<file path="config.mk">
export PLATFORM = asap7
export DESIGN_NAME = adder_arbiter
export DESIGN_NICKNAME = d
export VERILOG_FILES = /design/src/rtl/adder_arb_pkg.sv /design/src/rtl/rr_pick2.sv /design/src/rtl/adder_arbiter.sv
export SDC_FILE = /design/constraint.sdc
export NUM_CORES = 1
export LEC_CHECK = 0
export ABC_AREA = 1
export BUFFER_PORTS_ARGS = -buffer_cell BUFx2_ASAP7_75t_R
export CORE_MARGIN = 2
export CORE_UTILIZATION = 40
export CORNER = WC
export DETAILED_ROUTE_END_ITERATION = 12
export PLACE_DENSITY_LB_ADDON = 0.25
export SLEW_MARGIN = 20
export SYNTH_ARGS = -nofsm -noshare
export SYNTH_HDL_FRONTEND = slang
export SYNTH_SLANG_ARGS = --single-unit
</file>
<file path="constraint.sdc">
# times in ps, capacitances in fF
create_clock -name clock -period 420 [get_ports clock]
set_input_delay 63 -clock clock [delete_from_list [all_inputs] [get_ports clock]]
set_output_delay 63 -clock clock [all_outputs]
set_load 1 [all_outputs]
</file>
<file path="src/rtl/adder_arb_pkg.sv">
// adder_arb_pkg
// Shared definitions for the adder arbiter: FSM state encoding, default
// operand width and adder latency (also used by the CPU top), and a small
// helper that turns a requester index into a one-hot pair.
package adder_arb_pkg;

    localparam int DEF_WIDTH       = 4;
    localparam int DEF_ADD_LATENCY = 1;

    typedef enum logic [1:0] {
        ST_IDLE    = 2'd0,
        ST_WAIT    = 2'd1,
        ST_RESPOND = 2'd2
    } arb_state_e;

    function automatic logic [1:0] onehot2(input logic idx);
        return idx ? 2'b10 : 2'b01;
    endfunction

endpackage

</file>
<file path="src/rtl/rr_pick2.sv">
// rr_pick2
// Combinational two-way round-robin pick. A lone valid requester always
// wins; when both are valid, prio names the winner.
// Ports:
//   req_valid[1:0]  in   requests
//   prio            in   requester favoured on a tie
//   grant[1:0]      out  one-hot grant (all zero when nothing is valid)
module rr_pick2 (
    input  logic [1:0] req_valid,
    input  logic       prio,
    output logic [1:0] grant
);

    always_comb begin
        grant    = 2'b00;
        grant[0] = req_valid[0] & (~req_valid[1] | ~prio);
        grant[1] = req_valid[1] & (~req_valid[0] |  prio);
    end

endmodule

</file>
<file path="src/rtl/adder_arbiter.sv">
// adder_arbiter
// Two-requester round-robin front end for the shared pipelined adder. One
// operation is in flight at a time: accept operands, wait out the adder
// latency, hand the sum back to the requester that issued it.
// Ports:
//   clock, reset_n             clock and synchronous active-low reset
//   req_valid/req_ready[1:0]   operand handshake per requester
//   req_a0/req_b0/req_a1/req_b1 operands per requester
//   rsp_valid/rsp_ready[1:0]   response handshake per requester
//   rsp_sum                    result, meaningful while a rsp_valid bit is high
//   add_a, add_b, add_sum      registered operands to / result from the adder
//   busy                       high whenever the FSM is not idle
//
// state      | meaning
// -----------+------------------------------------------------------
// ST_IDLE    | waiting for a request; grant is offered combinationally
// ST_WAIT    | operands on the adder, counting down the adder latency
// ST_RESPOND | sum held for the owner until it takes it
module adder_arbiter
    import adder_arb_pkg::*;
#(
    parameter int WIDTH       = DEF_WIDTH,
    parameter int ADD_LATENCY = DEF_ADD_LATENCY
) (
    input  logic             clock,
    input  logic             reset_n,
    input  logic [1:0]       req_valid,
    output logic [1:0]       req_ready,
    input  logic [WIDTH-1:0] req_a0,
    input  logic [WIDTH-1:0] req_b0,
    input  logic [WIDTH-1:0] req_a1,
    input  logic [WIDTH-1:0] req_b1,
    output logic [1:0]       rsp_valid,
    input  logic [1:0]       rsp_ready,
    output logic [WIDTH-1:0] rsp_sum,
    output logic [WIDTH-1:0] add_a,
    output logic [WIDTH-1:0] add_b,
    input  logic [WIDTH-1:0] add_sum,
    output logic             busy
);

    localparam int CNT_W = 3;

    arb_state_e       state_q, state_d;
    logic             owner_q, owner_d;
    logic             prio_q, prio_d;
    logic [CNT_W-1:0] cnt_q, cnt_d;
    logic [WIDTH-1:0] add_a_q, add_a_d;
    logic [WIDTH-1:0] add_b_q, add_b_d;
    logic [WIDTH-1:0] rsp_sum_q, rsp_sum_d;
    logic [1:0]       rsp_valid_q, rsp_valid_d;
    logic [1:0]       grant;

    rr_pick2 u_pick (
        .req_valid (req_valid),
        .prio      (prio_q),
        .grant     (grant)
    );

    always_comb begin
        state_d     = state_q;
        owner_d     = owner_q;
        prio_d      = prio_q;
        cnt_d       = cnt_q;
        add_a_d     = add_a_q;
        add_b_d     = add_b_q;
        rsp_sum_d   = rsp_sum_q;
        rsp_valid_d = rsp_valid_q;
        req_ready   = 2'b00;

        case (state_q)
            ST_IDLE: begin
                // No grant is offered while reset is held.
                req_ready   = grant & {2{reset_n}};
                rsp_valid_d = 2'b00;
                if (|(req_valid & req_ready)) begin
                    owner_d = grant[1];
                    add_a_d = grant[1] ? req_a1 : req_a0;
                    add_b_d = grant[1] ? req_b1 : req_b0;
                    cnt_d   = CNT_W'(ADD_LATENCY);
                    state_d = ST_WAIT;
                end
            end
            ST_WAIT: begin
                if (cnt_q != '0) begin
                    cnt_d = cnt_q - 1'b1;
                end else begin
                    rsp_sum_d   = add_sum;
                    rsp_valid_d = onehot2(owner_q);
                    state_d     = ST_RESPOND;
                end
            end
            ST_RESPOND: begin
                // Only the owner's ready matters; the other bit is ignored.
                if (rsp_ready[owner_q]) begin
                    rsp_valid_d = 2'b00;
                    prio_d      = ~owner_q;
                    state_d     = ST_IDLE;
                end
            end
            default: begin
                rsp_valid_d = 2'b00;
                state_d     = ST_IDLE;
            end
        endcase
    end

    always_ff @(posedge clock) begin
        if (!reset_n) begin
            state_q     <= ST_IDLE;
            owner_q     <= 1'b0;
            prio_q      <= 1'b0;
            cnt_q       <= '0;
            add_a_q     <= '0;
            add_b_q     <= '0;
            rsp_sum_q   <= '0;
            rsp_valid_q <= 2'b00;
        end else begin
            state_q     <= state_d;
            owner_q     <= owner_d;
            prio_q      <= prio_d;
            cnt_q       <= cnt_d;
            add_a_q     <= add_a_d;
            add_b_q     <= add_b_d;
            rsp_sum_q   <= rsp_sum_d;
            rsp_valid_q <= rsp_valid_d;
        end
    end

    assign rsp_valid = rsp_valid_q;
    assign rsp_sum   = rsp_sum_q;
    assign add_a     = add_a_q;
    assign add_b     = add_b_q;
    assign busy      = (state_q != ST_IDLE);

endmodule

</file>
==> results of run 1 <==
registers in the layout, indices dropped and copies added, names as in the netlist:
| register | cells |
|---|---|
| rsp_valid | 2 |
| add_b | 4 |
| cnt_q | 3 |
| state_q | 2 |
| prio_q | 1 |
| owner_q | 1 |
| rsp_sum | 4 |
| add_a | 4 |
synthesized netlist by cell type:
cell type  number
INVx6           1
NAND2x2         4
INVx2           1
AOI21x1        16
OA21x2         10
BUFx3           1
AOI211x1        3
OR3x1           1
BUFx2           1
OAI21x1        14
NOR2x2          2
AND2x2          3
NOR2x1          7
BUFx4f          1
AO21x1          3
AND3x1          1
BUFx12f         1
NAND3x1         3
DFFHQNx1       21
NAND2x1        32
INVx1          33
worst paths after layout:
check / slack (ps) / to / start
worst max-delay path: 23 / req_ready[0] / state_q[1]
worst min-delay path: 21 / rsp_sum[1] / add_sum[1]
worst max register to register: 50 / rsp_sum[3] / state_q[1]
worst min register to register: 92 / rsp_valid[0] / rsp_valid[0]
cell families (layout without fill, tap and decap cells):
family                 count (synthesis)  in the layout  synth area share
AOI/OAI and AO/OA                     46             46             0.282
buffers and inverters                 39             84             0.115
DFF                                   21             21             0.326
and+or+nand+nor                       53             53             0.277
cell type report:
class / count / area, sq um / area share
repair buffers: 45 / 3.28 / 0.141
inverters: 35 / 1.62 / 0.0696
multi-input cells: 99 / 10.5 / 0.452
well taps: 48 / 1.40 / 0.0602
flip-flops and latches: 21 / 6.14 / 0.264
clock buffers: 4 / 0.292 / 0.0125
metrics by stage:
stage	worst slack, ps	utilization	power (uW)
after CTS	1.55	0.529	136
after global placement	73.2	0.521	115
final	23.2	0.531	135
after detailed placement	64.0	0.521	116
after global routing	5.27	0.531	141
after floorplan	86.4	-	103
power breakdown:
group	total (uW)	leakage, uW	internal, uW	switching (uW)
registers	60.4	0.0561	56.3	4.02
clock network	21.5	0.00377	7.56	14.0
logic	53.4	0.202	21.7	31.5
per-layer routing:
layer | vias up | track usage
M1 | 581 | -
M3 | 82 | 0.0713
M2 | 675 | 0.0804
M7 | - | 0
M6 | 0 | 0
M5 | 0 | 0.0300
M4 | 27 | 0.0226
timing repair:
item,in CTS,in global routing
setup endpoints to repair,1,1
gates resized for setup,0,1
hold endpoints to repair,0,0
setup buffers,1,1
==> results.sh, run 1 <==
export IMPL_die_area_sq_um=118
export IMPL_placedCellCount=246
export IMPL_layout_commonest_cell="BUFx2"
export IMPL_grt_usage=0.0413
export IMPL_syn_instance_count=159
export IMPL_ant_nets=0
export IMPL_port_buffers=42
export IMPL_m4_length_um=41
export IMPL_fillers=257
export IMPL_most_common_layout_cells="BUFx2 (49), INVx1 (33), NAND2x1 (32), DFFHQNx1 (20), AOI21x1 (16)"
export IMPL_synth_top_area_share=0.326
export IMPL_cts_sinks=21
export IMPL_m3WireLength_um=162
export IMPL_core_area_sq_um=43.7
export IMPL_critPathSlowestCell="DFFHQNx1"
export IMPL_grt_pass1_vias=1393
export IMPL_wl_per_cell_um=1.54
export IMPL_holdBufCountCts=0
export IMPL_yosys_register_bits=21
export IMPL_critical_path_arrival_ps=334
export IMPL_ff2ff_path_depth=7
export IMPL_path_cells="NAND2x2 -> INVx1 -> AND3x1 -> BUFx2"
export IMPL_drt_wl_total_um=389
export IMPL_seq_area_frac_synth=0.326
export IMPL_synthTopCellsByArea="DFFHQNx1 (33%), NAND2x1 (15%), AOI21x1 (9.9%)"
export IMPL_route_vias_total=1365
export IMPL_drtPass1Iterations=2
export IMPL_wl_m2_um=143
export IMPL_finalCritPeriodShare=0.945
export IMPL_ios=43
export IMPL_drc=0
export IMPL_ys_types=21
export IMPL_area_delta_synth_final_pct=23.7
export IMPL_yosys_area_top_type="DFFHQNx1"
export IMPL_antennaDiodeCount=0
export IMPL_cp_start_kind="register"
export IMPL_status="complete, no violations"
export IMPL_cts_tree="done"
export IMPL_syn_nets=185
export IMPL_vdd_ir_drop_max_mv=1.03
export IMPL_syn_area_sq_um=18.8
export IMPL_critPathBufInv=2
export IMPL_hold_violations=0
export IMPL_worstPathRequired_ps=357
export IMPL_place_hpwl_um=330
export IMPL_numCtsBuffers=3
export IMPL_drive_gt1_frac=0.348
export IMPL_tightest_slew_ps=157
export IMPL_path_clk_slew_ps=55
export IMPL_gp_congestion=0.509
export IMPL_grt_pass1_wl_um=637
export IMPL_relSlewSlack=0.510
export IMPL_cap_violations=0
export IMPL_clockBufferDepth=2
export IMPL_nets=231
export IMPL_timing_final_crit_period_ps=397
export IMPL_holdWs_ps=20.5
export IMPL_cp_top_family="flip-flops"
export IMPL_crit_type="reg -> out"
export IMPL_path_depth=4
export IMPL_rsz0062_at_grt="no"
export IMPL_setup_violations=0
export IMPL_hold_depth=2
export IMPL_clock_skew_ps=5.59
export IMPL_overflow=0
export IMPL_vias_per_cell=5.42
export IMPL_final_area_sq_um=23.2
export IMPL_fin_cells=252
export IMPL_hp_class="in -> reg"
export IMPL_leakage_uw=0.262
export IMPL_cp_max_fo=5
export IMPL_first_iter_violations=32
export IMPL_h_tree_depth=1
export IMPL_place_area_sq_um=22.8
export IMPL_power_per_cell_area_nw_per_um2=5820
export IMPL_fp_dieW_um=10.9
export IMPL_grt_max_degree=17
export IMPL_die_y_um=10.9
export IMPL_highest_layer="M5"
export IMPL_cp_end_kind="output pin"
export IMPL_cpPeakStageDelay_ps=102
export IMPL_yosys_warnings=1
export IMPL_rows=24
export IMPL_slew_violations=0
export IMPL_clock_latency_ps=69
export IMPL_setup_tns_ps=0
export IMPL_max_freq_mhz=2520
export IMPL_clock_tree_root_cell="BUFx2"
export IMPL_postSynthAreaPerCell_sq_um=0.118
export IMPL_start_util=0.430
No activity file was read; power rests on OpenSTA's default activity.
==> run 2: changes to the inputs <==
--- a/config.mk
+++ b/config.mk
@@ -15,4 +15,6 @@
 export SLEW_MARGIN = 20
 export SYNTH_ARGS = -nofsm -noshare
 export SYNTH_HDL_FRONTEND = slang
+export SYNTH_HIERARCHICAL = 1
+export SYNTH_MINIMUM_KEEP_SIZE = 0
 export SYNTH_SLANG_ARGS = --single-unit
==> run 2 against run 1 <==
  * Clock power about the same
  * Setup slack improved by 17 ps
  * Utilization increased by 0.59 points
  * Hold slack got worse by 2.2 ps
  * Fmax increased by 4.4%
  * Register-to-register slack got worse by 10 ps
  * Global-route usage decreased by 0.091 points
  * First-iteration DRC count increased by 3.1%
  * Via count decreased by 5.4%
  * Sequential share of layout area increased by 1.7 points
  * Critical endpoint is now cnt_q[2]
  * Largest cell class unchanged
  * Highest routed layer unchanged
==> results.sh, run 2 <==
export IMPL_start_util=0.431
export IMPL_min_to="rsp_sum[3]"
export IMPL_seq_area_frac_synth=0.350
export IMPL_intPower_uw=69.3
export IMPL_first_iter_violations=33
export IMPL_hold_violations=0
export IMPL_drc=0
export IMPL_synth_fa_ha_area_frac=0
export IMPL_area_delta_synth_final_pct=24.6
export IMPL_cp_start_kind="register"
export IMPL_hp_start="add_sum[3]"
export IMPL_syn_nets=178
export IMPL_critical_path_arrival_ps=428
export IMPL_cap_violations=0
export IMPL_fillers=238
export IMPL_crit_type="reg -> reg"
export IMPL_yosys_warnings=33
export IMPL_port_buffers=42
export IMPL_grt_max_degree=20
export IMPL_cts_setup_buffers=0
export IMPL_synth_most_common_cell="INVx1"
export IMPL_reg2reg_to="cnt_q[2]"
export IMPL_timing_final_crit_period_ps=380
export IMPL_gp_congestion=0.503
export IMPL_yosys_area_top_type="DFFHQNx1"
export IMPL_ys_async_sr_fraction=0
export IMPL_rsz0062_at_grt="no"
export IMPL_drtPass1Iterations=2
export IMPL_clock_tree_root_cell="BUFx2"
export IMPL_swShare=0.292
export IMPL_ant_nets=0
export IMPL_leakage_uw=0.261
export IMPL_antennaDiodeCount=0
export IMPL_grt_usage=0.0404
export IMPL_m4_length_um=31
export IMPL_path_cells="INVx1 -> INVx1 -> AOI21x1 -> NAND2x2 -> NOR2x1 -> OAI21x1 -> BUFx3 -> AND4x2"
export IMPL_h_tree_depth=1
export IMPL_rows=23
export IMPL_cts_sinks=21
export IMPL_syn_instance_count=152
export IMPL_cpMostUsedCell="INVx1"
export IMPL_synth_top_area_share=0.350
export IMPL_max_freq_mhz=2630
export IMPL_critPathSlowestCell="DFFHQNx1"
export IMPL_tightest_slew_ps=188
export IMPL_ys_types=19
export IMPL_yosys_register_bits=21
export IMPL_vias_per_cell=5.33
export IMPL_setup_tns_ps=0
export IMPL_cp_max_fo=19
export IMPL_postSynthAreaPerCell_sq_um=0.115
export IMPL_seqCellArea_sq_um=6.12
export IMPL_multi_input_area_sq_um=9.33
export IMPL_relSlewSlack=0.412
export IMPL_die_area_sq_um=113
export IMPL_synth_comb_area_leader="simple AND/OR/NAND/NOR gates"
export IMPL_cp_end_kind="register"
export IMPL_die_y_um=10.6
export IMPL_cts_tree="done"
export IMPL_clock_skew_ps=6.63
export IMPL_drive_gt1_frac=0.337
export IMPL_numCtsBuffers=3
export IMPL_grt_pass1_wl_um=577
export IMPL_finalCritPeriodShare=0.905
export IMPL_setup_violations=0
export IMPL_slew_violations=0
export IMPL_r2r_start="prio_q"
export IMPL_synthFlopType="DFFHQNx1"
export IMPL_ff2ff_path_depth=8
export IMPL_path_clk_slew_ps=55
export IMPL_synth_compound_area_share=0.263
export IMPL_layout_commonest_cell="BUFx2"
export IMPL_place_hpwl_um=307
export IMPL_cpPeakStageDelay_ps=96
export IMPL_core_area_sq_um=40.6
export IMPL_syn_area_sq_um=17.5
export IMPL_synth_simple_area_share=0.271
export IMPL_clock_latency_ps=69
export IMPL_reg2reg_slack_ps=40
export IMPL_seq_power_share=0.534
export IMPL_switchingPower_uw=28.6
export IMPL_route_vias_total=1291
export IMPL_fp_dieW_um=10.6
export IMPL_ios=43
export IMPL_hp_class="in -> reg"
export IMPL_status="complete, no violations"
export IMPL_synth_commonest_cells="INVx1 (30), NOR2x1 (25), DFFHQNx1 (21), AO21x1 (20), AOI21x1 (13)"
export IMPL_vdd_ir_drop_max_mv=1.43
export IMPL_clock_power_share=0.216
export IMPL_nets=223
export IMPL_drt_wl_total_um=355
export IMPL_cp_top_family="simple AND/OR/NAND/NOR gates"
export IMPL_p_comb_frac=0.250
export IMPL_overflow=0
export IMPL_grt_pass1_vias=1286
export IMPL_wl_per_cell_um=1.47
export IMPL_power_per_cell_area_nw_per_um2=4510
export IMPL_m3WireLength_um=163
export IMPL_post_cts_resized=0
export IMPL_synth_xor_area_frac=0
export IMPL_holdBufCountCts=0
export IMPL_holdWs_ps=18.3
export IMPL_worstPathRequired_ps=468
export IMPL_hold_depth=3
export IMPL_most_common_layout_cells="BUFx2 (47), INVx1 (30), NOR2x1 (25), DFFHQNx1 (21), AO21x1 (20)"
export IMPL_highest_layer="M5"
export IMPL_synthTopCellsByArea="DFFHQNx1 (35%), NOR2x1 (13%), AO21x1 (10%)"
export IMPL_wl_m2_um=118
export IMPL_place_ws_ps=48.5
export IMPL_timing_final_ws_setup_ps=40.1
export IMPL_critPathBufInv=3
export IMPL_clockBufferDepth=2
-- run 2: changes by cell type after synthesis, sizes merged, moves of 2 or more --
cell	delta
AOI21	-3
AOI211	-2
OAI21	-5
AND2	+7
NAND2	-27
NOR2	+16
AO21	+17
OA21	-9
INV	-2
-- run 2: cells by family (layout without fill, tap and decap cells) --
family	Yosys count	after routing
simple gates	50	50
compound gates	44	44
buf+inv	37	81
flops	21	21
-- run 2: metal layers --
layer | GRT usage | up-vias
M7 | 0 | -
M6 | 0 | 0
M5 | 0.0333 | 0
M4 | 0.0194 | 30
M3 | 0.0798 | 61
M2 | 0.0666 | 643
M1 | - | 557
-- run 2: area by class of cell --
cell class	count	share of cell area
clock buffer	4	0.0134
multi-input combinational	94	0.428
sequential	21	0.281
timing repair buffer	44	0.148
inverter	33	0.0682
tap	46	0.0615
-- run 2: power by group through the flow --
stage	clock [uW]	sequential, uW	combinational (uW)
after detailed placement	0	54.5	24.9
after CTS	21.8	52.5	24.9
after global routing	23.1	52.7	26.2
after global placement	0	54.4	24.5
after floorplan	0	54.2	17.7
final	21.2	52.4	24.6
-- run 2: worst max-delay path by stage --
stage	startpoint	to	slack (ps)	depth (start not counted)
2_1_floorplan	prio_q	cnt_q[2]	51	7
3_3_place_gp	prio_q	add_b[0]	55	8
3_5_place_dp	prio_q	add_a[1]	49	8
4_1_cts	prio_q	req_ready[0]	36	5
5_1_grt	prio_q	req_ready[0]	19	5
6_report	prio_q	cnt_q[2]	40	8
-- run 2: worst min-delay path, cell delays in order --
cell,delay (ps)
BUFx2,24
OAI21x1,17
AOI21x1,13
-- run 2: metrics by stage --
stage	cell area (sq um)	utilization	power [uW]	cells
2_1_floorplan	17.5	-	71.9	152
3_3_place_gp	21.5	0.530	78.9	238
3_5_place_dp	21.5	0.530	79.4	238
4_1_cts	21.8	0.537	99.2	242
5_1_grt	21.8	0.537	102	242
6_report	21.8	0.537	98.2	242
==> run 3: changes to the inputs <==
==> constraint.sdc (replaced) <==
# times in ps, capacitances in fF
create_clock -name clock -period 372 [get_ports clock]
set_input_delay 55.8 -clock clock [delete_from_list [all_inputs] [get_ports clock]]
set_output_delay 55.8 -clock clock [all_outputs]
set_load 1 [all_outputs]
==> run 3 against run 2 <==
  * Count of clock-buffer cells in the layout unchanged
  * Critical path depth shrank 2
  * Wire length rose by 1.4%
  * Combinational power up 15%
  * Critical path type is now reg -> out
  * Highest routed layer unchanged
==> results.sh, run 3 (synthesis gave the netlist of run 2 again) <==
export IMPL_leakage_uw=0.266
export IMPL_rsz0062_at_grt="yes"
export IMPL_nets=224
export IMPL_clock_latency_ps=68
export IMPL_fp_dieW_um=10.6
export IMPL_clock_tree_root_cell="BUFx2"
export IMPL_critical_path_arrival_ps=309
export IMPL_ios=43
export IMPL_start_util=0.431
export IMPL_status="complete, no violations"
export IMPL_grt_usage=0.0402
export IMPL_overflow=0
export IMPL_cts_sinks=21
export IMPL_fin_util=0.542
export IMPL_h_tree_depth=1
export IMPL_cp_end_kind="output pin"
export IMPL_layout_commonest_cell="BUFx2"
export IMPL_antennaDiodeCount=0
export IMPL_most_common_layout_cells="BUFx2 (45), INVx1 (30), NOR2x1 (25), DFFHQNx1 (21), AO21x1 (20)"
export IMPL_seq_power_share=0.531
export IMPL_grt_pass1_wl_um=581
export IMPL_place_ws_ps=9.10
export IMPL_die_area_sq_um=113
export IMPL_drive_gt1_frac=0.340
export IMPL_core_area_sq_um=40.6
export IMPL_slew_violations=0
export IMPL_hold_violations=0
export IMPL_drt_wl_total_um=360
export IMPL_switchingPower_uw=32.5
export IMPL_drc=0
export IMPL_swShare=0.292
export IMPL_cp_max_fo=2
export IMPL_power_per_cell_area_nw_per_um2=5070
export IMPL_ant_nets=0
export IMPL_worstPathRequired_ps=316
export IMPL_hp_class="in -> reg"
export IMPL_port_buffers=42
export IMPL_crit_type="reg -> out"
export IMPL_rows=23
export IMPL_path_cells="INVx1 -> INVx1 -> AOI21x1 -> NAND2x2 -> NOR2x1 -> BUFx3"
export IMPL_clock_power_share=0.215
export IMPL_critPathBufInv=3
export IMPL_setup_violations=0
export IMPL_fin_cells=243
export IMPL_finalCritPeriodShare=0.980
export IMPL_cap_violations=0
export IMPL_vias_per_cell=5.23
export IMPL_timing_final_ws_setup_ps=7.41
export IMPL_route_vias_total=1270
export IMPL_clock_skew_ps=5.89
export IMPL_relSlewSlack=0.407
export IMPL_critPathSlowestCell="DFFHQNx1"
export IMPL_gp_congestion=0.507
export IMPL_grt_max_degree=20
export IMPL_grt_pass1_vias=1262
export IMPL_tightest_slew_ps=190
export IMPL_first_iter_violations=6
export IMPL_clockBufferDepth=2
export IMPL_vdd_ir_drop_max_mv=1.67
export IMPL_area_delta_synth_final_pct=25.6
export IMPL_path_clk_slew_ps=54
export IMPL_die_y_um=10.6
export IMPL_timing_final_crit_period_ps=365
export IMPL_holdBufCountCts=0
export IMPL_placedCellCount=239
export IMPL_wl_per_cell_um=1.48
export IMPL_cp_top_family="flip-flops"
export IMPL_cts_tree="done"
export IMPL_cp_start_kind="register"
export IMPL_numCtsBuffers=3
export IMPL_max_freq_mhz=2740
export IMPL_cpPeakStageDelay_ps=95
export IMPL_intPower_uw=78.6
export IMPL_place_hpwl_um=310
export IMPL_drtPass1Iterations=2
export IMPL_cpMostUsedCell="INVx1"
export IMPL_p_comb_frac=0.254
[run 3: cell types whose count changed in the layout (fill, tap and decap cells not counted)]
cell	previous run	this run
BUFx2	47	45
BUFx6f	0	1
BUFx3	1	3
[run 3: path summary, 6_finish.rpt]
path                                 start            to  slack [ps]  cells past startpoint
worst max-delay path                prio_q  req_ready[1]           7                      6
worst min-delay path            add_sum[0]    rsp_sum[0]          10                      3
worst max register to register      prio_q      add_a[2]          13                      8
worst min register to register  rsp_sum[3]    rsp_sum[3]          77                      1
[run 3: through the flow]
stage          hold WS [ps]  setup TNS, ps  total power, uW  instance area (sq um)
6_report               9.97              0              111                   22.0
5_1_grt                5.90          -23.1              116                   22.0
4_1_cts                9.05              0              112                   21.9
3_5_place_dp           78.0              0             89.9                   21.6
3_3_place_gp           77.0              0             89.5                   21.6
2_1_floorplan          64.5              0             81.2                   17.5
[run 3: layout make-up]
type / count / area, sq um
multi-input combinational: 94 / 9.33
tap: 46 / 1.34
inverter: 33 / 1.49
fill: 233 / 18.6
timing repair buffer: 45 / 3.40
sequential: 21 / 6.12
clock buffer: 4 / 0.292
[run 3: worst min-delay path, delay by kind of cell]
family          cells  cell delay (ps)
compound gates      2               28
buf+inv             1               24
[run 3: timing repair]
action / 4_1_cts / 5_1_grt
setup endpoints to repair: 0 / 13
setup buffers: 0 / 0
resized for setup: 0 / 3
[run 3: per-layer routing]
metal	vias up	GRT usage	routed length [um]
M7	-	0	0
M6	0	0	0
M5	0	0.0270	33
M4	29	0.0223	36
M3	58	0.0740	160
M2	624	0.0753	129
M1	559	-	-
[run 3: power groups by stage]
| stage | Sequential, uW | Combinational (uW) | Clock (uW) |
|---|---|---|---|
| floorplan | 61.2 | 20.0 | 0 |
| global placement | 61.4 | 28.1 | 0 |
| detailed placement | 61.5 | 28.5 | 0 |
| CTS | 59.2 | 28.6 | 24.4 |
| global route | 59.4 | 30.1 | 26.0 |
| finish | 59.1 | 28.3 | 23.9 |
